<file path="config.mk">
export PLATFORM = asap7
export DESIGN_NAME = icache_sa_flat
export DESIGN_NICKNAME = d
export VERILOG_FILES = /design/src/rtl/icache_pkg.sv /design/src/rtl/icache_sa_if.sv /design/src/rtl/icache_way.sv /design/src/rtl/icache_sa.sv /design/src/flat_wrapper.sv
export SDC_FILE = /design/constraint.sdc
export NUM_CORES = 1
export LEC_CHECK = 0
export BUFFER_PORTS_ARGS = -buffer_cell BUFx3_ASAP7_75t_R
export CAP_MARGIN = 20
export CORE_ASPECT_RATIO = 1.4
export CORE_MARGIN = 1
export CORE_UTILIZATION = 55
export CORNER = BC
export CTS_CLUSTER_SIZE = 40
export DETAILED_ROUTE_END_ITERATION = 8
export PLACE_DENSITY = 0.74
export SKIP_CTS_REPAIR_TIMING = 1
export SLEW_MARGIN = 20
export SYNTH_ARGS = -nofsm -noshare
export SYNTH_HDL_FRONTEND = slang
export SYNTH_SLANG_ARGS = --single-unit
export TNS_END_PERCENT = 20
</file>
<file path="constraint.sdc">
# times in ps, capacitances in fF
create_clock -name CLK -period 500 [get_ports CLK]
set_clock_uncertainty 5 [all_clocks]
set_input_delay 50 -clock CLK [delete_from_list [all_inputs] [get_ports CLK]]
set_output_delay 50 -clock CLK [all_outputs]
set_load 1 [all_outputs]
</file>
<file path="src/rtl/icache_pkg.sv">
// Shared types and address helpers for the set-associative instruction cache.
package icache_pkg;

  typedef enum logic {IDLE, FILL} icache_state_t;

  // Fields are carried full-width; callers truncate to the configured widths.
  typedef struct packed {
    logic [31:0] tag;
    logic [31:0] index;
    logic [31:0] word;
  } icache_addr_t;

  function automatic int unsigned tag_width(input int unsigned sets, input int unsigned block_words);
    return 32 - 2 - $clog2(sets) - $clog2(block_words);
  endfunction

  function automatic icache_addr_t split_addr(input logic [31:0] addr, input int unsigned ibits,
                                              input int unsigned wbits);
    icache_addr_t f;
    f.tag   = addr >> (2 + wbits + ibits);
    f.index = (addr >> (2 + wbits)) & ((32'd1 << ibits) - 32'd1);
    f.word  = (addr >> 2) & ((32'd1 << wbits) - 32'd1);
    return f;
  endfunction

  function automatic logic [31:0] build_addr(input icache_addr_t f, input int unsigned ibits,
                                             input int unsigned wbits);
    return ((((f.tag << ibits) | f.index) << wbits) | f.word) << 2;
  endfunction

endpackage

</file>
<file path="src/rtl/icache_sa_if.sv">
// Fetch-side and memory-side handshake signals of the instruction cache.
interface icache_sa_if;
  logic        imemREN;
  logic [31:0] imemaddr;
  logic        ihit;
  logic [31:0] imemload;
  logic        iREN;
  logic [31:0] iaddr;
  logic        iwait;
  logic [31:0] iload;

  modport slave  (input imemREN, imemaddr, iwait, iload, output ihit, imemload, iREN, iaddr);
  modport master (output imemREN, imemaddr, iwait, iload, input ihit, imemload, iREN, iaddr);
endinterface

</file>
<file path="src/rtl/icache_way.sv">
// One cache way: tag, valid and block data storage with combinational lookup.
module icache_way #(
  parameter int unsigned SETS        = 8,
  parameter int unsigned BLOCK_WORDS = 2,
  parameter int unsigned TAG_W       = 26,
  parameter int unsigned IW          = 3,
  parameter int unsigned WW          = 1
) (
  input  logic             CLK,
  input  logic             RST,
  input  logic             clr,
  input  logic [IW-1:0]    rd_idx,
  input  logic [WW-1:0]    rd_word,
  input  logic [TAG_W-1:0] rd_tag,
  output logic             match,
  output logic             valid,
  output logic [31:0]      rdata,
  input  logic [IW-1:0]    wr_idx,
  input  logic [WW-1:0]    wr_word,
  input  logic [31:0]      wr_data,
  input  logic             we_data,
  input  logic             we_tag,
  input  logic [TAG_W-1:0] wr_tag
);

  logic [TAG_W-1:0] tags [SETS];
  logic [31:0]      data [SETS][BLOCK_WORDS];
  logic [SETS-1:0]  vbits;

  always_ff @(posedge CLK) begin
    if (we_data) data[wr_idx][wr_word] <= wr_data;
    if (we_tag)  tags[wr_idx] <= wr_tag;
  end

  // Invalidation outranks a completing fill in the same cycle.
  always_ff @(posedge CLK) begin
    if (RST || clr)  vbits <= '0;
    else if (we_tag) vbits[wr_idx] <= 1'b1;
  end

  assign valid = vbits[rd_idx];
  assign match = vbits[rd_idx] && (tags[rd_idx] == rd_tag);
  assign rdata = data[rd_idx][rd_word];

endmodule

</file>
<file path="src/rtl/icache_sa.sv">
// N-way set-associative instruction cache: same-cycle hits, block fill FSM, hit/miss counters.
module icache_sa import icache_pkg::*; #(
  parameter int unsigned WAYS        = 2,
  parameter int unsigned SETS        = 8,
  parameter int unsigned BLOCK_WORDS = 2,
  parameter int unsigned CNT_W       = 16
) (
  input  logic             CLK,
  input  logic             RST,
  icache_sa_if.slave       bus,
  input  logic             flush,
  input  logic             dbusy,
  output logic [CNT_W-1:0] hit_cnt,
  output logic [CNT_W-1:0] miss_cnt
);

  localparam int unsigned WOFF  = $clog2(BLOCK_WORDS);
  localparam int unsigned IW    = $clog2(SETS);
  localparam int unsigned WW    = (WOFF > 0) ? WOFF : 1;
  localparam int unsigned PW    = (WAYS > 1) ? $clog2(WAYS) : 1;
  localparam int unsigned TAG_W = tag_width(SETS, BLOCK_WORDS);
  localparam logic [WW-1:0] LAST_WORD = WW'(BLOCK_WORDS - 1);

  icache_state_t state, state_n;
  icache_addr_t  req_f, fill_f, out_f;
  logic [31:0]      fill_addr;
  logic [IW-1:0]    req_idx, fill_idx;
  logic [WW-1:0]    req_word, wcnt;
  logic [TAG_W-1:0] req_tag, fill_tag;
  logic [WAYS-1:0]  match, vld;
  logic [31:0]      rdata [WAYS];
  logic [PW-1:0]    hit_way, vsel, victim;
  logic [PW-1:0]    rr [SETS];
  logic             set_full, victim_full;
  logic             hit, miss, iren, we_data, we_tag;

  assign req_f    = split_addr(bus.imemaddr, IW, WOFF);
  assign req_idx  = IW'(req_f.index);
  assign req_word = WW'(req_f.word);
  assign req_tag  = TAG_W'(req_f.tag);
  assign fill_f   = split_addr(fill_addr, IW, WOFF);
  assign fill_idx = IW'(fill_f.index);
  assign fill_tag = TAG_W'(fill_f.tag);

  for (genvar w = 0; w < WAYS; w++) begin : g_way
    icache_way #(
      .SETS(SETS), .BLOCK_WORDS(BLOCK_WORDS), .TAG_W(TAG_W), .IW(IW), .WW(WW)
    ) u_way (
      .CLK(CLK), .RST(RST), .clr(flush),
      .rd_idx(req_idx), .rd_word(req_word), .rd_tag(req_tag),
      .match(match[w]), .valid(vld[w]), .rdata(rdata[w]),
      .wr_idx(fill_idx), .wr_word(wcnt), .wr_data(bus.iload),
      .we_data(we_data && (victim == PW'(w))),
      .we_tag(we_tag && (victim == PW'(w))),
      .wr_tag(fill_tag)
    );
  end

  // Descending scans leave the lowest qualifying way selected.
  always_comb begin
    hit_way  = '0;
    vsel     = rr[req_idx];
    set_full = 1'b1;
    for (int unsigned i = WAYS; i > 0; i--) begin
      if (match[i-1]) hit_way = PW'(i - 1);
      if (!vld[i-1]) begin
        vsel     = PW'(i - 1);
        set_full = 1'b0;
      end
    end
  end

  always_ff @(posedge CLK) begin
    if (RST) state <= IDLE;
    else     state <= state_n;
  end

  always_comb begin
    state_n = state;
    hit     = 1'b0;
    miss    = 1'b0;
    iren    = 1'b0;
    we_data = 1'b0;
    we_tag  = 1'b0;
    case (state)
      IDLE: if (bus.imemREN && !flush) begin
        if (|match) hit = 1'b1;
        else begin
          miss    = 1'b1;
          state_n = FILL;
        end
      end
      FILL: begin
        iren    = !dbusy;
        we_data = iren && !bus.iwait;
        if (we_data && (wcnt == LAST_WORD)) begin
          we_tag  = 1'b1;
          state_n = IDLE;
        end
      end
      default: state_n = IDLE;
    endcase
    if (flush) state_n = IDLE;
  end

  always_comb begin
    out_f      = fill_f;
    out_f.word = 32'(wcnt);
  end

  assign bus.ihit     = hit;
  assign bus.imemload = hit ? rdata[hit_way] : '0;
  assign bus.iREN     = iren;
  assign bus.iaddr    = iren ? build_addr(out_f, IW, WOFF) : '0;

  always_ff @(posedge CLK) begin
    if (RST) begin
      fill_addr   <= '0;
      wcnt        <= '0;
      victim      <= '0;
      victim_full <= 1'b0;
      hit_cnt     <= '0;
      miss_cnt    <= '0;
      for (int unsigned s = 0; s < SETS; s++) rr[s] <= '0;
    end else begin
      if (hit && (hit_cnt != '1)) hit_cnt <= hit_cnt + 1'b1;
      if (miss) begin
        fill_addr   <= bus.imemaddr;
        wcnt        <= '0;
        victim      <= vsel;
        victim_full <= set_full;
        if (miss_cnt != '1) miss_cnt <= miss_cnt + 1'b1;
      end
      if (we_data) wcnt <= wcnt + 1'b1;
      if (flush) begin
        for (int unsigned s = 0; s < SETS; s++) rr[s] <= '0;
      end else if (we_tag && victim_full) begin
        rr[fill_idx] <= (rr[fill_idx] == PW'(WAYS - 1)) ? '0 : rr[fill_idx] + 1'b1;
      end
    end
  end

endmodule

</file>
<file path="src/flat_wrapper.sv">
// flat-port wrapper written by rule: the top's interface ports become plain ports
module icache_sa_flat import icache_pkg::*;
#(
  parameter int unsigned WAYS        = 2,
  parameter int unsigned SETS        = 8,
  parameter int unsigned BLOCK_WORDS = 2,
  parameter int unsigned CNT_W       = 16
)
  (CLK, RST, flush, dbusy, hit_cnt, miss_cnt, bus_imemREN, bus_imemaddr, bus_iwait, bus_iload, bus_ihit, bus_imemload, bus_iREN, bus_iaddr);
  icache_sa_if bus_i ();
  input  logic CLK;
  input  logic RST;
  input  logic flush;
  input  logic dbusy;
  output logic [CNT_W-1:0] hit_cnt;
  output logic [CNT_W-1:0] miss_cnt;
  input wire logic [$bits(bus_i.imemREN)-1:0] bus_imemREN;
  input wire logic [$bits(bus_i.imemaddr)-1:0] bus_imemaddr;
  input wire logic [$bits(bus_i.iwait)-1:0] bus_iwait;
  input wire logic [$bits(bus_i.iload)-1:0] bus_iload;
  output wire logic [$bits(bus_i.ihit)-1:0] bus_ihit;
  output wire logic [$bits(bus_i.imemload)-1:0] bus_imemload;
  output wire logic [$bits(bus_i.iREN)-1:0] bus_iREN;
  output wire logic [$bits(bus_i.iaddr)-1:0] bus_iaddr;
  assign bus_i.imemREN = bus_imemREN;
  assign bus_i.imemaddr = bus_imemaddr;
  assign bus_i.iwait = bus_iwait;
  assign bus_i.iload = bus_iload;
  assign bus_ihit = bus_i.ihit;
  assign bus_imemload = bus_i.imemload;
  assign bus_iREN = bus_i.iREN;
  assign bus_iaddr = bus_i.iaddr;
  icache_sa #(.WAYS(WAYS), .SETS(SETS), .BLOCK_WORDS(BLOCK_WORDS), .CNT_W(CNT_W)) u_core (.CLK(CLK), .RST(RST), .bus(bus_i), .flush(flush), .dbusy(dbusy), .hit_cnt(hit_cnt), .miss_cnt(miss_cnt));
endmodule
</file>
<file path="asap7_excerpts/config.mk">
# Some lines of asap7/config.mk
# The design's config.mk overrides what is set with ?=.
export DONT_USE_CELLS          = *x1p*_ASAP7* *xp*_ASAP7*
export DONT_USE_CELLS          += SDF* ICG*
export IO_PLACER_H             ?= M4
export IO_PLACER_V             ?= M5
export PLACE_DENSITY ?= 0.60
export MIN_ROUTING_LAYER       ?= M2
export MIN_CLK_ROUTING_LAYER   ?= M4
export MAX_ROUTING_LAYER       ?= M7
</file>
<file path="asap7_excerpts/tech.lef">
# Some lines of asap7/lef/asap7_tech_1x_201209.lef
LAYER M2
  TYPE ROUTING ;
  DIRECTION HORIZONTAL ;
  WIDTH 0.018 ;
  PITCH 0.045 0.036 ;
END M2
LAYER M3
  TYPE ROUTING ;
  DIRECTION VERTICAL ;
  PITCH 0.036 ;
  WIDTH 0.018 ;
END M3
LAYER M4
  TYPE ROUTING ;
  DIRECTION HORIZONTAL ;
  PITCH 0.048 ;
  WIDTH 0.024 ;
END M4
LAYER M5
  TYPE ROUTING ;
  DIRECTION VERTICAL ;
  PITCH 0.048 ;
  WIDTH 0.024 ;
END M5
LAYER M6
  TYPE ROUTING ;
  DIRECTION HORIZONTAL ;
  PITCH 0.064 ;
  WIDTH 0.032 ;
END M6
LAYER M7
  TYPE ROUTING ;
  DIRECTION VERTICAL ;
  PITCH 0.064 ;
  WIDTH 0.032 ;
  TYPE ROUTING ;
  DIRECTION VERTICAL ;
END M7
# Some lines of asap7/lef/asap7sc7p5t_28_R_1x_220121a.lef
SITE asap7sc7p5t
  CLASS CORE ;
  SIZE 0.054 BY 0.270 ;
END asap7sc7p5t
</file>
<file path="asap7_excerpts/setRC.tcl">
# Some lines of asap7/setRC.tcl
# Resistance in kohm and capacitance in fF, per um of wire. Final timing uses extracted values instead.
set_layer_rc -layer M2 -resistance 4.62311E-02 -capacitance 1.84542E-01
set_layer_rc -layer M3 -resistance 3.63251E-02 -capacitance 1.53955E-01
set_layer_rc -layer M4 -resistance 2.03083E-02 -capacitance 1.89434E-01
set_layer_rc -layer M5 -resistance 1.93005E-02 -capacitance 1.71593E-01
set_layer_rc -layer M6 -resistance 1.18619E-02 -capacitance 1.76146E-01
set_layer_rc -layer M7 -resistance 1.25311E-02 -capacitance 1.47030E-01
set_wire_rc -signal -resistance 3.23151E-02 -capacitance 1.73323E-01
set_wire_rc -clock -resistance 5.13971E-02 -capacitance 1.44549E-01
</file>
<file path="asap7_excerpts/cells.lib">
/* Excerpt of the cell library that the flow read, with its values unchanged. It holds, for a
   selection of cell families, the type with the most instances after synthesis (run 1). Some cells
   of the worst setup path after synthesis (run 1) are included. Some of that path's arcs have their
   delay table, in full. Of an arc's conditions, only those that set its delay on the path are kept.
   All files have the units and conditions of the first. Everything else is left out. */
/* asap7/lib/NLDM/asap7sc7p5t_AO_RVT_FF_nldm_211120.lib.gz */
library (asap7sc7p5t_AO_RVT_FF_nldm_211120) {
  delay_model : table_lookup;
  capacitive_load_unit (1,ff);
  leakage_power_unit : "1pW";
  time_unit : "1ps";
  voltage_unit : "1V";
  input_threshold_pct_fall : 50;
  input_threshold_pct_rise : 50;
  nom_temperature : 0;
  nom_voltage : 0.77;
  output_threshold_pct_fall : 50;
  output_threshold_pct_rise : 50;
  slew_lower_threshold_pct_fall : 10;
  slew_lower_threshold_pct_rise : 10;
  slew_upper_threshold_pct_fall : 90;
  slew_upper_threshold_pct_rise : 90;
  operating_conditions (PVT_0P77V_0C) {
    process : 1;
    temperature : 0;
    voltage : 0.77;
  }
  cell (AO21x1_ASAP7_75t_R) {
    area : 0.08748;
    leakage_power () {
      value : 82.0151;
    }
    pin (Y) {
      direction : output;
      function : "(A1 * A2) + (B)";
      max_capacitance : 46.08;
    }
    pin (A1) {
      direction : input;
      capacitance : 0.620008;
      rise_capacitance : 0.620008;
      fall_capacitance : 0.611597;
    }
    pin (A2) {
      direction : input;
      capacitance : 0.634173;
      rise_capacitance : 0.634173;
      fall_capacitance : 0.634001;
    }
    pin (B) {
      direction : input;
      capacitance : 0.634463;
      rise_capacitance : 0.626818;
      fall_capacitance : 0.634463;
    }
  }
}
/* asap7/lib/NLDM/asap7sc7p5t_INVBUF_RVT_FF_nldm_220122.lib.gz */
library (asap7sc7p5t_INVBUF_RVT_FF_nldm_211120) {
  cell (BUFx2_ASAP7_75t_R) {
    area : 0.0729;
    leakage_power () {
      value : 86.9786;
    }
    pin (Y) {
      direction : output;
      function : "A";
      max_capacitance : 92.16;
    }
    pin (A) {
      direction : input;
      capacitance : 0.577042;
      rise_capacitance : 0.577042;
      fall_capacitance : 0.576706;
    }
  }
}
/* asap7/lib/NLDM/asap7sc7p5t_OA_RVT_FF_nldm_211120.lib.gz */
library (asap7sc7p5t_OA_RVT_FF_nldm_211120) {
  lu_table_template (delay_template_7x7_x1) {
    variable_1 : input_net_transition;
    variable_2 : total_output_net_capacitance;
  }
  cell (OA211x2_ASAP7_75t_R) {
    area : 0.11664;
    pin (Y) {
      direction : output;
      function : "(A1 * B * C) + (A2 * B * C)";
      max_capacitance : 92.16;
      timing () {
        related_pin : "C";
        timing_sense : positive_unate;
        timing_type : combinational;
        when : "(A1 * A2 * B)";
        cell_fall (delay_template_7x7_x1) {
          index_1 ("5, 10, 20, 40, 80, 160, 320");
          index_2 ("1.44, 2.88, 5.76, 11.52, 23.04, 46.08, 92.16");
          values ( \
            "27.1437, 30.0481, 34.6625, 42.3958, 56.3538, 83.3534, 137.074", \
            "28.6706, 31.5883, 36.2155, 43.9349, 57.895, 84.929, 138.605", \
            "31.9513, 34.8739, 39.486, 47.2416, 61.2327, 88.2592, 141.959", \
            "39.046, 41.9706, 46.5695, 54.2892, 68.2576, 95.2904, 148.977", \
            "51.105, 54.2167, 59.0118, 66.8086, 80.8461, 107.709, 161.442", \
            "68.6112, 72.0345, 77.2663, 85.5249, 99.8177, 126.838, 180.398", \
            "94.7547, 98.6063, 104.514, 113.382, 128.08, 155.176, 208.584" \
          );
        }
      }
    }
    pin (A1) {
      direction : input;
      capacitance : 0.541166;
      rise_capacitance : 0.536639;
      fall_capacitance : 0.541166;
    }
    pin (A2) {
      direction : input;
      capacitance : 0.570419;
      rise_capacitance : 0.570067;
      fall_capacitance : 0.570419;
    }
    pin (B) {
      direction : input;
      capacitance : 0.437017;
      rise_capacitance : 0.437017;
      fall_capacitance : 0.430291;
    }
    pin (C) {
      direction : input;
      capacitance : 0.447261;
      rise_capacitance : 0.447261;
      fall_capacitance : 0.439142;
    }
  }
}
/* asap7/lib/NLDM/asap7sc7p5t_SIMPLE_RVT_FF_nldm_211120.lib.gz */
library (asap7sc7p5t_SIMPLE_RVT_FF_nldm_250407) {
  lu_table_template (delay_template_7x7) {
    variable_1 : input_net_transition;
    variable_2 : total_output_net_capacitance;
  }
  cell (AND5x2_ASAP7_75t_R) {
    area : 0.2916;
    pin (Y) {
      direction : output;
      function : "(A * B * C * D * E)";
      max_capacitance : 368.64;
      timing () {
        related_pin : "C";
        timing_sense : positive_unate;
        timing_type : combinational;
        cell_rise (delay_template_7x7) {
          index_1 ("5, 10, 20, 40, 80, 160, 320");
          index_2 ("5.76, 11.52, 23.04, 46.08, 92.16, 184.32, 368.64");
          values ( \
            "34.4806, 43.5791, 59.7537, 90.4717, 151.283, 272.736, 515.568", \
            "35.4677, 44.536, 60.7113, 91.4554, 152.268, 273.749, 516.56", \
            "37.1542, 46.2272, 62.4061, 93.153, 153.97, 275.426, 518.256", \
            "39.9839, 49.1504, 65.3642, 96.1406, 156.937, 278.432, 521.236", \
            "43.9244, 53.265, 69.7512, 100.679, 161.514, 283.003, 525.853", \
            "49.1609, 58.61, 75.1401, 106.259, 167.438, 288.902, 531.769", \
            "55.1589, 64.9451, 81.7154, 112.847, 174.01, 295.934, 538.833" \
          );
        }
      }
    }
    pin (A) {
      direction : input;
      capacitance : 1.08663;
      rise_capacitance : 1.08328;
      fall_capacitance : 1.08663;
    }
    pin (B) {
      direction : input;
      capacitance : 1.0386;
      rise_capacitance : 1.0386;
      fall_capacitance : 1.00759;
    }
    pin (C) {
      direction : input;
      capacitance : 1.07039;
      rise_capacitance : 1.07039;
      fall_capacitance : 1.03911;
    }
    pin (D) {
      direction : input;
      capacitance : 1.03709;
      rise_capacitance : 1.03709;
      fall_capacitance : 1.00225;
    }
    pin (E) {
      direction : input;
      capacitance : 1.02537;
      rise_capacitance : 1.02537;
      fall_capacitance : 0.990492;
    }
  }
  cell (NAND2x1_ASAP7_75t_R) {
    area : 0.08748;
    cell_leakage_power : 73.0228;
    leakage_power () {
      value : 73.0228;
    }
    pin (Y) {
      direction : output;
      function : "(!A) + (!B)";
      max_capacitance : 46.08;
    }
    pin (A) {
      direction : input;
      capacitance : 1.07898;
      rise_capacitance : 1.07898;
      fall_capacitance : 1.04531;
    }
    pin (B) {
      direction : input;
      capacitance : 1.08055;
      rise_capacitance : 1.07894;
      fall_capacitance : 1.08055;
    }
  }
  cell (NOR2x1_ASAP7_75t_R) {
    area : 0.08748;
    cell_leakage_power : 45.8729;
    leakage_power () {
      value : 45.8729;
    }
    pin (Y) {
      direction : output;
      function : "(!A * !B)";
      max_capacitance : 46.08;
    }
    pin (A) {
      direction : input;
      capacitance : 1.08944;
      rise_capacitance : 1.05275;
      fall_capacitance : 1.08944;
    }
    pin (B) {
      direction : input;
      capacitance : 1.10419;
      rise_capacitance : 1.10419;
      fall_capacitance : 1.10223;
    }
  }
  cell (OR4x1_ASAP7_75t_R) {
    area : 0.10206;
    pin (Y) {
      direction : output;
      function : "(A) + (B) + (C) + (D)";
      max_capacitance : 46.08;
      timing () {
        related_pin : "C";
        timing_sense : positive_unate;
        timing_type : combinational;
        cell_fall (delay_template_7x7) {
          index_1 ("5, 10, 20, 40, 80, 160, 320");
          index_2 ("0.72, 1.44, 2.88, 5.76, 11.52, 23.04, 46.08");
          values ( \
            "25.011, 27.8934, 32.5978, 40.5182, 54.6336, 81.568, 134.871", \
            "25.9044, 28.7735, 33.4832, 41.4054, 55.5268, 82.4623, 135.765", \
            "27.6714, 30.5369, 35.2469, 43.1719, 57.2928, 84.2386, 137.544", \
            "30.6466, 33.6204, 38.3894, 46.3987, 60.5524, 87.5018, 140.802", \
            "35.292, 38.3431, 43.2666, 51.441, 65.8672, 92.9728, 146.29", \
            "43.4682, 46.7068, 51.8352, 60.2463, 74.8031, 102.075, 155.58", \
            "58.0273, 61.5575, 67.1063, 75.9418, 90.8791, 118.162, 171.656" \
          );
        }
      }
    }
    pin (A) {
      direction : input;
      capacitance : 0.65693;
      rise_capacitance : 0.65693;
      fall_capacitance : 0.65538;
    }
    pin (B) {
      direction : input;
      capacitance : 0.613645;
      rise_capacitance : 0.602144;
      fall_capacitance : 0.613645;
    }
    pin (C) {
      direction : input;
      capacitance : 0.612334;
      rise_capacitance : 0.599666;
      fall_capacitance : 0.612334;
    }
    pin (D) {
      direction : input;
      capacitance : 0.630443;
      rise_capacitance : 0.61667;
      fall_capacitance : 0.630443;
    }
  }
}
/* asap7/lib/NLDM/asap7sc7p5t_SEQ_RVT_FF_nldm_220123.lib */
library (asap7sc7p5t_SEQ_RVT_FF_nldm_220123) {
  cell (DFFHQNx1_ASAP7_75t_R) {
    area : 0.2916;
    leakage_power () {
      value : 150.698;
    }
    pin (QN) {
      direction : output;
      function : "IQN";
      max_capacitance : 46.08;
    }
    pin (CLK) {
      direction : input;
      capacitance : 0.52201;
      rise_capacitance : 0.517449;
      fall_capacitance : 0.52201;
    }
    pin (D) {
      direction : input;
      capacitance : 0.62135;
      rise_capacitance : 0.62135;
      fall_capacitance : 0.619256;
    }
    ff (IQN,IQNN) {
      clocked_on : "CLK";
      next_state : "!D";
    }
  }
}
</file>
==> Use of the excerpt's cells after synthesis (run 1) <==
{ "synth_cells_by_type": {"columns": ["cell_type", "count", "total_area_um2"], "rows": [
  ["DFFHQNx1", 1532, 446.731],
  ["AO21x1", 1211, 105.938],
  ["NOR2x1", 896, 78.382],
  ["NAND2x1", 815, 71.296],
  ["BUFx2", 773, 56.352],
  ["OA211x2", 658, 76.749],
  ["OR4x1", 43, 4.389],
  ["AND5x2", 1, 0.292],
  ["types not in the excerpt (31)", 2626, 230.145],
  ["all cells", 8555, 1070.274]
]} }

==> Worst setup path after synthesis (run 1), arc by arc <==
No wires, ideal clock.
{ "synth_path_start": {"kind": "input-to-output", "input_arrival_ps": 50.0} }
{ "synth_path_arcs": {"columns": ["cell_type", "arc", "edge_in_out", "input_slew_ps", "fanout", "load_cap_fF", "arc_delay_ps"], "rows": [
  ["BUFx6f", "A->Y", "fall->fall", 0.0, 7, 8.94, 13.1],
  ["INVx3", "A->Y", "fall->rise", 11.0, 4, 3.30, 7.9],
  ["BUFx6f", "A->Y", "rise->rise", 9.6, 10, 9.13, 16.0],
  ["BUFx3", "A->Y", "rise->rise", 12.5, 10, 10.79, 23.0],
  ["NAND2x1", "A->Y", "rise->fall", 24.6, 1, 0.44, 7.1],
  ["OA211x2", "C->Y", "fall->fall", 8.5, 1, 0.61, 26.5],
  ["OR4x1", "C->Y", "fall->fall", 9.2, 2, 1.99, 30.4],
  ["XNOR2x2", "B->Y", "fall->rise", 16.4, 1, 0.52, 22.0],
  ["AND5x1", "B->Y", "rise->rise", 6.3, 1, 1.07, 27.8],
  ["AND5x2", "C->Y", "rise->rise", 14.3, 2, 1.93, 30.2],
  ["BUFx6f", "A->Y", "rise->rise", 13.7, 10, 4.98, 14.9],
  ["AND2x2", "A->Y", "rise->rise", 8.5, 6, 3.89, 19.4],
  ["BUFx3", "A->Y", "rise->rise", 15.5, 10, 8.88, 22.0],
  ["AND3x1", "A->Y", "rise->rise", 20.9, 1, 0.61, 19.6],
  ["OA21x2", "A1->Y", "rise->rise", 8.8, 1, 1.00, 16.1]
]} }
{ "synth_capture": {"arrival_time_ps": 346.0, "required_time_ps": 445.0, "slack_ps": 99.0} }

==> results of run 1 <==
per-layer routing:
layer | GRT usage, % | part of all wire [%] | up-vias
M6 | 0 | 0.014 | 0
M7 | 0 | 0 | -
M4 | 3.29 | 12 | 503
M1 | - | - | 27900
M2 | 33.2 | 32 | 41900
M3 | 33.2 | 52 | 5458
M5 | 3.90 | 3.5 | 6
layout make-up:
cell class / instances / area (um^2) / share of cell area [%]
tie: 2 / 0.0875 / 0.00792
inverter: 659 / 29.0 / 2.63
clock buffer: 111 / 38.4 / 3.47
sequential: 1532 / 447 / 40.4
timing repair buffer: 420 / 40.1 / 3.63
clock inverter: 20 / 3.21 / 0.290
timing repair inverter: 1 / 0.0875 / 0.00792
multi-input combinational: 5528 / 533 / 48.2
tap: 483 / 14.1 / 1.27
sequential cells by signal, summed over array words and instances (netlist names), named ones only:
register                  cells
u_core.rr                     8
u_core.victim                 1
u_core.g_way.u_way.vbits     16
u_core.fill_addr             29
u_core.wcnt                   1
u_core.g_way.u_way.tags     416
u_core.hit_cnt               16
u_core.g_way.u_way.data    1024
u_core.miss_cnt              16
u_core.victim_full            1
u_core.state                  1
power breakdown:
group | switching (W) | total (W) | internal, W
Combinational | 0.000530 | 0.00100 | 0.000473
Clock | 0.00170 | 0.00401 | 0.00231
Sequential | 0.000130 | 0.00490 | 0.00477
Total | 0.00236 | 0.00992 | 0.00756
synth_stat cells (2+ instances only):
cell type  instances
NAND3x1            5
BUFx4f             6
OA22x2             2
BUFx3             44
AO211x2           15
AOI211x1          15
AND4x1             9
XNOR2x2           18
NAND2x1          815
AO21x1          1211
AND5x1             3
OR2x2             63
INVx1            658
AO33x2            37
AND3x1           458
BUFx6f             9
AND2x2           309
BUFx12f            3
OAI21x1           48
OR5x1             12
AOI21x1          396
XOR2x2             2
OA21x2           184
OR3x1            264
DFFHQNx1        1532
BUFx2            773
NOR2x1           896
OR4x1             43
AOI22x1            5
NOR3x1            38
AO221x1            9
OA33x2             9
OA211x2          658
critical path, stage by stage:
cell and delay (ps):
BUFx5 23, BUFx3 43, BUFx6f 40, OA211x2 80, OR3x1 23, AND3x1 21
OA211x2 25, OA21x2 23, BUFx3 17
worst max-delay path by stage:
stage,end,slack (ps)
2_1_floorplan,bus_imemload[0],99
3_3_place_gp,bus_imemload[16],-19
3_5_place_dp,bus_imemload[16],-12
4_1_cts,bus_imemload[16],-14
5_1_grt,bus_imemload[1],2
6_report,bus_imemload[8],-7
per-stage QoR:
step / cell area (um^2) / setup WS [ps] / total power [W] / hold WS (ps) / utilization (%)
after CTS: 1100 / -14.1 / 0.00989 / -31.0 / 56.6
after detailed placement: 1060 / -11.7 / 0.00604 / 30.1 / 54.5
after global placement: 1060 / -18.7 / 0.00603 / 29.7 / 54.5
after global routing: 1100 / 2.03 / 0.0101 / -0.329 / 57.0
after floorplan: 1070 / 99.0 / 0.00591 / 29.0 / -
final: 1100 / -7.04 / 0.00992 / 2.81 / 57.0
logic make-up after synthesis:
family | count (synthesis)
flip-flops | 1532
AND/OR/NAND/NOR | 2917
XOR/XNOR | 20
other | 1
buffers and inverters | 1494
AO/OA/AOI/OAI | 2591
==> results.json, run 1 <==
{
  "post-dp-hpwl_um": 17500,
  "routed_via_density": 8.66,
  "startpoint_type": "input port",
  "syn2layout_area_growth_pct": 3.22,
  "maxCapViolCount": 0,
  "gp_congestion": 0.619,
  "cts_tree": "done",
  "report.final.hold_viol_count": 0,
  "synth_cells": 8555,
  "cts-root-buf": "BUFx16f",
  "diodes": 0,
  "drt_iter0_drc": 2022,
  "p_per_area_nw_per_um2": 8980,
  "syn_area_per_cell_um2": 0.125,
  "holdCritPathClass": "input port to flop",
  "final_nets": 8289,
  "cts.path.max_buffers": 3,
  "core_area_um2": 1940,
  "layout-drive-gt1-share_pct": 22.7,
  "die_area_um2": 2130,
  "rr_endpoint": "u_core.miss_cnt[0]",
  "crit_path_start": "bus_imemaddr[3]",
  "required_ps": 445,
  "synth_comb_area_leader": "compound AO/OA/AOI/OAI gates",
  "path_class": "input port to output port",
  "first_global_vias": 66200,
  "rsz0062_at_grt": "no",
  "clkSlewWorstSetupHoldPaths_ps": 26,
  "slew_headroom_pct": 0.517,
  "setup_ws_ps": -7.04,
  "outcome": "finished, violations left",
  "firstDrtPassIters": 5,
  "grt_pass1_wl_um": 40000,
  "post_synth_fa_ha_maj_area_fraction_pct": 0,
  "min_period_over_period_pct": 101,
  "rows": 193,
  "min_path_cells": 2,
  "holdCritStartpoint": "bus_iload[16]",
  "violations": "negative setup slack",
  "yosysTopAreaCellShare_pct": 41.7,
  "min_to": "u_core.g_way[1].u_way.data[3][16]",
  "ys_seq_area_share_pct": 41.7,
  "grt_max_degree": 122,
  "totalWireLength_um": 27900,
  "final_common_cell": "DFFHQNx1",
  "synth_xor_area_share_pct": 0.300,
  "drtAntennaViolNets": 0,
  "yosys_register_bits": 1532,
  "io_pins": 168,
  "ir_drop_mv": 6.61,
  "r2r_slack_ps": 120,
  "final_cell_mix": "DFFHQNx1, AO21x1, NOR2x1, NAND2x1, OA211x2",
  "synth.distinct_cells": 39,
  "wl_per_cell_um": 3.19,
  "slew_violations": 0,
  "routed-via-count": 75800,
  "setup_viol": 4,
  "io_buffers": 163,
  "wl_m3_um": 14500,
  "dp_cells": 8549,
  "start_util_pct": 55.2,
  "fmax_ghz": 1.97,
  "reg2reg_from": "u_core.miss_cnt[2]",
  "endpoint_kind": "output port",
  "tightest_slew_ps": 318,
  "wl_m4_um": 3430,
  "clk_latency_ps": 79,
  "yosys_warnings": 1,
  "fillers": 9741,
  "r2r_cells": 11,
  "crit_arrival_ps": 452,
  "fp.dieH_um": 54.2,
  "grt-ovfl-total": 0,
  "post-route-min-period_ps": 507,
  "ctsHtreeMaxLevel": 3,
  "synth_ff_type": "DFFHQNx1",
  "synth_area_leaders": "DFFHQNx1, AO21x1, NOR2x1, OA211x2, NAND2x1",
  "worstPathMaxFanout": 121,
  "synth_top_area_cell": "DFFHQNx1",
  "tns_ps": -10.3,
  "syn_area_um2": 1070,
  "die_w_um": 39.3,
  "numCtsBuffers": 75,
  "synth_compound_area_share_pct": 25.1,
  "wl_m2_um": 9070,
  "grt_usage_pct": 15.2,
  "synthArstFlopShare_pct": 0,
  "drc": 0,
  "instances_no_fill": 8756,
  "synth-simple-area-share_pct": 24.3,
  "clock-sinks": 1532,
  "total_leakage_power_nw": 756
}
No activity file was read; power rests on OpenSTA's default activity.
==> run 2, diff against run 1 <==
HOLD_SLACK_MARGIN = 6.0   (was unset)
==> run 2 against run 1 <==
  * The run ends with max-slew violations, negative setup slack unresolved
  * Total power hardly changed
  * Sequential power hardly changed
  * Clock-buffer cell count is the same
  * First-iteration DRC count up 1.8%
  * Sequential share of layout area shrank 0.088 points
==> results.json, run 2 (synthesis gave the netlist of run 1 again) <==
{
  "drt_iter0_drc": 2058,
  "largest_register_ffs": 1024,
  "setup_viol": 6,
  "routed_via_density": 8.71,
  "rsz0062_at_grt": "no",
  "required_ps": 445,
  "critPathBufInv": 4,
  "core_area_um2": 1940,
  "top_layer_used": "M6",
  "worstPathMaxFanout": 121,
  "final_cell_mix": "DFFHQNx1, AO21x1, NOR2x1, NAND2x1, OA211x2",
  "die_area_um2": 2130,
  "post-route-min-period_ps": 525,
  "final_nets": 8322,
  "violations": "max-slew violations, negative setup slack",
  "cts-root-buf": "BUFx16f",
  "grt_max_degree": 122,
  "die_w_um": 39.3,
  "cts_tree": "done",
  "crit_family": "compound AO/OA/AOI/OAI gates",
  "top_regs": "u_core.g_way.u_way.data: 1024 flops, u_core.g_way.u_way.tags: 416 flops, u_core.fill_addr: 29 flops",
  "numCtsBuffers": 75,
  "crit_slowest_cell": "OA211x2",
  "slowest_delay_ps": 85,
  "grt-ovfl-total": 0,
  "firstDrtPassIters": 5,
  "ir_drop_mv": 6.64,
  "instances_no_fill": 8789,
  "syn2layout_area_growth_pct": 3.45,
  "clock-sinks": 1532,
  "total_leakage_power_nw": 757,
  "path_class": "input port to output port",
  "dp_cells": 8549,
  "cp_cell_sequence": "BUFx5 > BUFx3 > BUFx6f > OA211x2 > OR3x1 > AND3x1 > OA211x2 > OA21x2 > BUFx3",
  "r2r_slack_ps": 121,
  "layout-drive-gt1-share_pct": 23.1,
  "grt_pass1_wl_um": 40000,
  "regMostFlops": "u_core.g_way.u_way.data",
  "routed-via-count": 76600,
  "grt_usage_pct": 15.2,
  "rows": 193,
  "tns_ps": -90.3,
  "fp.dieH_um": 54.2,
  "holdCritPathClass": "input port to flop",
  "totalWireLength_um": 28000,
  "slew_headroom_pct": -4.38,
  "start_util_pct": 55.2,
  "io_pins": 168,
  "wl_per_cell_um": 3.19,
  "gp_congestion": 0.619,
  "first_global_vias": 66200,
  "setup_ws_ps": -25.4,
  "cts.path.max_buffers": 3,
  "drtAntennaViolNets": 0,
  "wl_m2_um": 9120,
  "post-dp-hpwl_um": 17500,
  "tightest_slew_ps": 334,
  "io_buffers": 163,
  "p_per_area_nw_per_um2": 8960,
  "drc": 0,
  "outcome": "finished, violations left",
  "endpoint_kind": "output port",
  "maxCapViolCount": 0,
  "final_common_cell": "DFFHQNx1",
  "min_period_over_period_pct": 105,
  "slew_violations": 26,
  "clkSlewWorstSetupHoldPaths_ps": 15,
  "report.final.hold_viol_count": 0,
  "wl_m4_um": 3410,
  "ctsHtreeMaxLevel": 3,
  "clk_latency_ps": 79,
  "startpoint_type": "input port",
  "wl_m3_um": 14500,
  "fmax_ghz": 1.90,
  "diodes": 0,
  "crit_arrival_ps": 470
}
-- run 2: cell types whose count changed in the layout (fill, tap and decap cells not counted), sizes merged --
cell  delta
BUF     +33
-- run 2: worst paths after layout --
kind                                                         from                                 to  cells after the start
worst max register to register                 u_core.miss_cnt[2]                 u_core.miss_cnt[0]                     11
worst min register to register  u_core.g_way[0].u_way.tags[3][11]  u_core.g_way[0].u_way.tags[3][11]                      1
worst max-delay path                              bus_imemaddr[3]                    bus_imemload[8]                      9
worst min-delay path                                bus_iload[25]  u_core.g_way[1].u_way.data[1][57]                      3
-- run 2: report_power, final --
| group | internal [W] | switching (W) | leakage [nW] |
|---|---|---|---|
| combinational | 0.000477 | 0.000534 | 506 |
| clock | 0.00231 | 0.00170 | 41.0 |
| sequential | 0.00477 | 0.000130 | 211 |
-- run 2: per-layer routing --
| layer | GRT usage (%) | up-vias |
|---|---|---|
| M4 | 3.29 | 512 |
| M1 | - | 28000 |
| M6 | 0 | 0 |
| M7 | 0 | - |
| M3 | 33.2 | 5544 |
| M5 | 3.90 | 14 |
| M2 | 33.2 | 42500 |
-- run 2: area by class of cell --
class                      count  area (um^2)
clock buffer                 111         38.4
clock inverter                20         3.21
fill                        9743          832
inverter                     659         29.0
multi-input combinational   5528          533
sequential                  1532          447
tap                          483         14.1
tie                            2       0.0875
timing repair buffer         453         42.5
timing repair inverter         1       0.0875
-- run 2: stage by stage --
| step | power, W | instance area, um^2 | setup WS (ps) | util, % | hold WS, ps |
|---|---|---|---|---|---|
| final | 0.00992 | 1110 | -25.4 | 57.1 | 10.7 |
| after global routing | 0.0101 | 1110 | 1.59 | 57.1 | 6.02 |
| after CTS | 0.00989 | 1100 | -14.1 | 56.6 | -31.0 |
| after detailed placement | 0.00604 | 1060 | -11.7 | 54.5 | 30.1 |
| after global placement | 0.00603 | 1060 | -18.7 | 54.5 | 29.7 |
| after floorplan | 0.00591 | 1070 | 99.0 | - | 29.0 |
-- run 2: tightest hold or removal path, cell delays in order --
cell	delay [ps]
BUFx2	11
BUFx3	22
AO21x1	23
==> run 3, diff against run 2 <==
CORE_UTILIZATION = 56   (was 55)
PLACE_DENSITY = 0.75   (was 0.74)
==> run 3 against run 2 <==
  * The run still ends with max-slew violations, negative setup slack unresolved
  * Largest power group unchanged
  * Critical endpoint is now bus_imemload[30]
  * Sequential share of layout area is essentially flat
  * Worst hold slack got worse by 1.8 ps
  * Final area hardly changed
  * Worst setup slack worse by 22 ps
  * Combinational power hardly changed
==> results.json, run 3 (synthesis gave the netlist of run 1 again) <==
{
  "outcome": "finished, violations left",
  "violations": "max-slew violations, negative setup slack",
  "cts-root-buf": "BUFx16f",
  "worstPathMaxFanout": 133,
  "placed_area_um2": 1060,
  "ir_drop_mv": 5.90,
  "gp_congestion": 0.625,
  "slew_headroom_pct": -11.0,
  "diodes": 0,
  "crit_arrival_ps": 492,
  "instances_no_fill": 8780,
  "grtUsagem2_pct": 33.6,
  "tightest_slew_ps": 355,
  "numCtsBuffers": 74,
  "grt-busiest-layer": "M3",
  "endpoint_kind": "output port",
  "rsz0062_at_grt": "yes",
  "final_cell_mix": "DFFHQNx1, AO21x1, NOR2x1, NAND2x1, OA211x2",
  "p_sw_w": 0.00236,
  "crit_slowest_cell": "OA211x2",
  "fp.dieH_um": 53.7,
  "tns_ps": -296,
  "wl_per_cell_um": 3.21,
  "drtAntennaViolNets": 0,
  "holdCritPathClass": "input port to flop",
  "clock-sinks": 1532,
  "regMostFlops": "u_core.g_way.u_way.data",
  "fin_area_um2": 1110,
  "largest_register_ffs": 1024,
  "seq_power_share_pct": 49.3,
  "post-dp-hpwl_um": 17500,
  "first_global_vias": 66600,
  "core_area_um2": 1900,
  "startpoint_type": "input port",
  "maxCapViolCount": 0,
  "clockPowerShare_pct": 40.5,
  "top_regs": "u_core.g_way.u_way.data: 1024 flops, u_core.g_way.u_way.tags: 416 flops, u_core.fill_addr: 29 flops",
  "syn2layout_area_growth_pct": 3.39,
  "cts.path.max_buffers": 3,
  "drt_iter0_drc": 2095,
  "total_leakage_power_nw": 756,
  "setup_ws_ps": -47.4,
  "dp_cells": 8552,
  "final_nets": 8317,
  "grtUsagem4_pct": 3.03,
  "final_common_cell": "DFFHQNx1",
  "io_buffers": 163,
  "fin_util_pct": 58.2,
  "grt-ovfl-total": 0,
  "crit_top_cell": "OR3x1",
  "report.final.hold_viol_count": 0,
  "slew_violations": 34,
  "swShare_pct": 23.7,
  "die_area_um2": 2090,
  "routed_via_density": 8.73,
  "die_w_um": 38.9,
  "combPwrFrac_pct": 10.2,
  "min_period_over_period_pct": 109,
  "clkSlewWorstSetupHoldPaths_ps": 19,
  "cts_tree": "done",
  "use_m3_pct": 34.6,
  "p_per_area_nw_per_um2": 8980,
  "cp_cell_sequence": "BUFx5 > INVx3 > BUFx6f > BUFx10 > OA211x2 > OR3x1 > NAND2x1 > AO221x1 > OR3x1 > AOI21x1 > BUFx3",
  "post-route-min-period_ps": 547,
  "clk_latency_ps": 81,
  "grt_pass1_wl_um": 40200,
  "firstDrtPassIters": 7,
  "critPathBufInv": 5,
  "routed-via-count": 76700,
  "grt_usage_pct": 15.5,
  "layout-drive-gt1-share_pct": 23.0,
  "io_pins": 168,
  "fillers": 9470,
  "path_class": "input port to output port",
  "ctsHtreeMaxLevel": 3,
  "totalWireLength_um": 28200,
  "internal_power_w": 0.00758,
  "start_util_pct": 56.3,
  "required_ps": 445,
  "rows": 191,
  "drc": 0,
  "fmax_ghz": 1.83,
  "slowest_delay_ps": 97,
  "setup_viol": 15,
  "power_w": 0.00994,
  "grt_max_degree": 134,
  "crit_family": "compound AO/OA/AOI/OAI gates"
}
==> run 3: changes by cell type in the layout (fill, tap and decap cells not counted), sizes merged <==
cell | previous run | this run
BUF | 564 | 563
INV | 675 | 671
CKINVDC | 5 | 6
==> run 3: path summary, 6_finish.rpt <==
check                                 endpoint  cells after the start                         startpoint  slack, ps
min reg2reg  u_core.g_way[1].u_way.tags[4][19]                      1  u_core.g_way[1].u_way.tags[4][19]         30
min          u_core.g_way[0].u_way.data[6][12]                      2                      bus_iload[12]          9
max reg2reg                  u_core.hit_cnt[4]                     13  u_core.g_way[1].u_way.tags[7][25]        111
max                           bus_imemload[30]                     11                    bus_imemaddr[3]        -47
==> run 3: power groups by stage <==
stage	logic, W	registers, W	clock network [W]
after global routing	0.00104	0.00490	0.00414
after floorplan	0.000891	0.00502	0
after detailed placement	0.000969	0.00507	0
after global placement	0.000964	0.00507	0
final	0.00101	0.00490	0.00403
after CTS	0.000973	0.00491	0.00402
==> run 3: cell type report <==
type / count / area (um^2) / area share (%)
Multi-Input combinational cell: 5528 / 533 / 48.2
Tie cell: 2 / 0.0875 / 0.00791
Clock buffer: 113 / 38.8 / 3.51
Sequential cell: 1532 / 447 / 40.4
Inverter: 659 / 28.9 / 2.62
Clock inverter: 18 / 3.34 / 0.302
Timing Repair Buffer: 450 / 41.8 / 3.78
Tap cell: 478 / 13.9 / 1.26
==> run 3: per-layer routing <==
| metal | up-vias | wire length (um) |
|---|---|---|
| M7 | - | 1 |
| M6 | 2 | 7 |
| M1 | 28000 | - |
| M3 | 5723 | 14800 |
| M4 | 517 | 3480 |
| M5 | 10 | 836 |
| M2 | 42400 | 9070 |
==> run 3: per-stage QoR <==
stage,hold slack (ps),setup slack [ps]
2_1_floorplan,29.0,99.0
3_3_place_gp,29.8,3.66
3_5_place_dp,30.1,-3.44
4_1_cts,-31.1,-4.65
5_1_grt,6.55,-1.13
6_report,8.96,-47.4
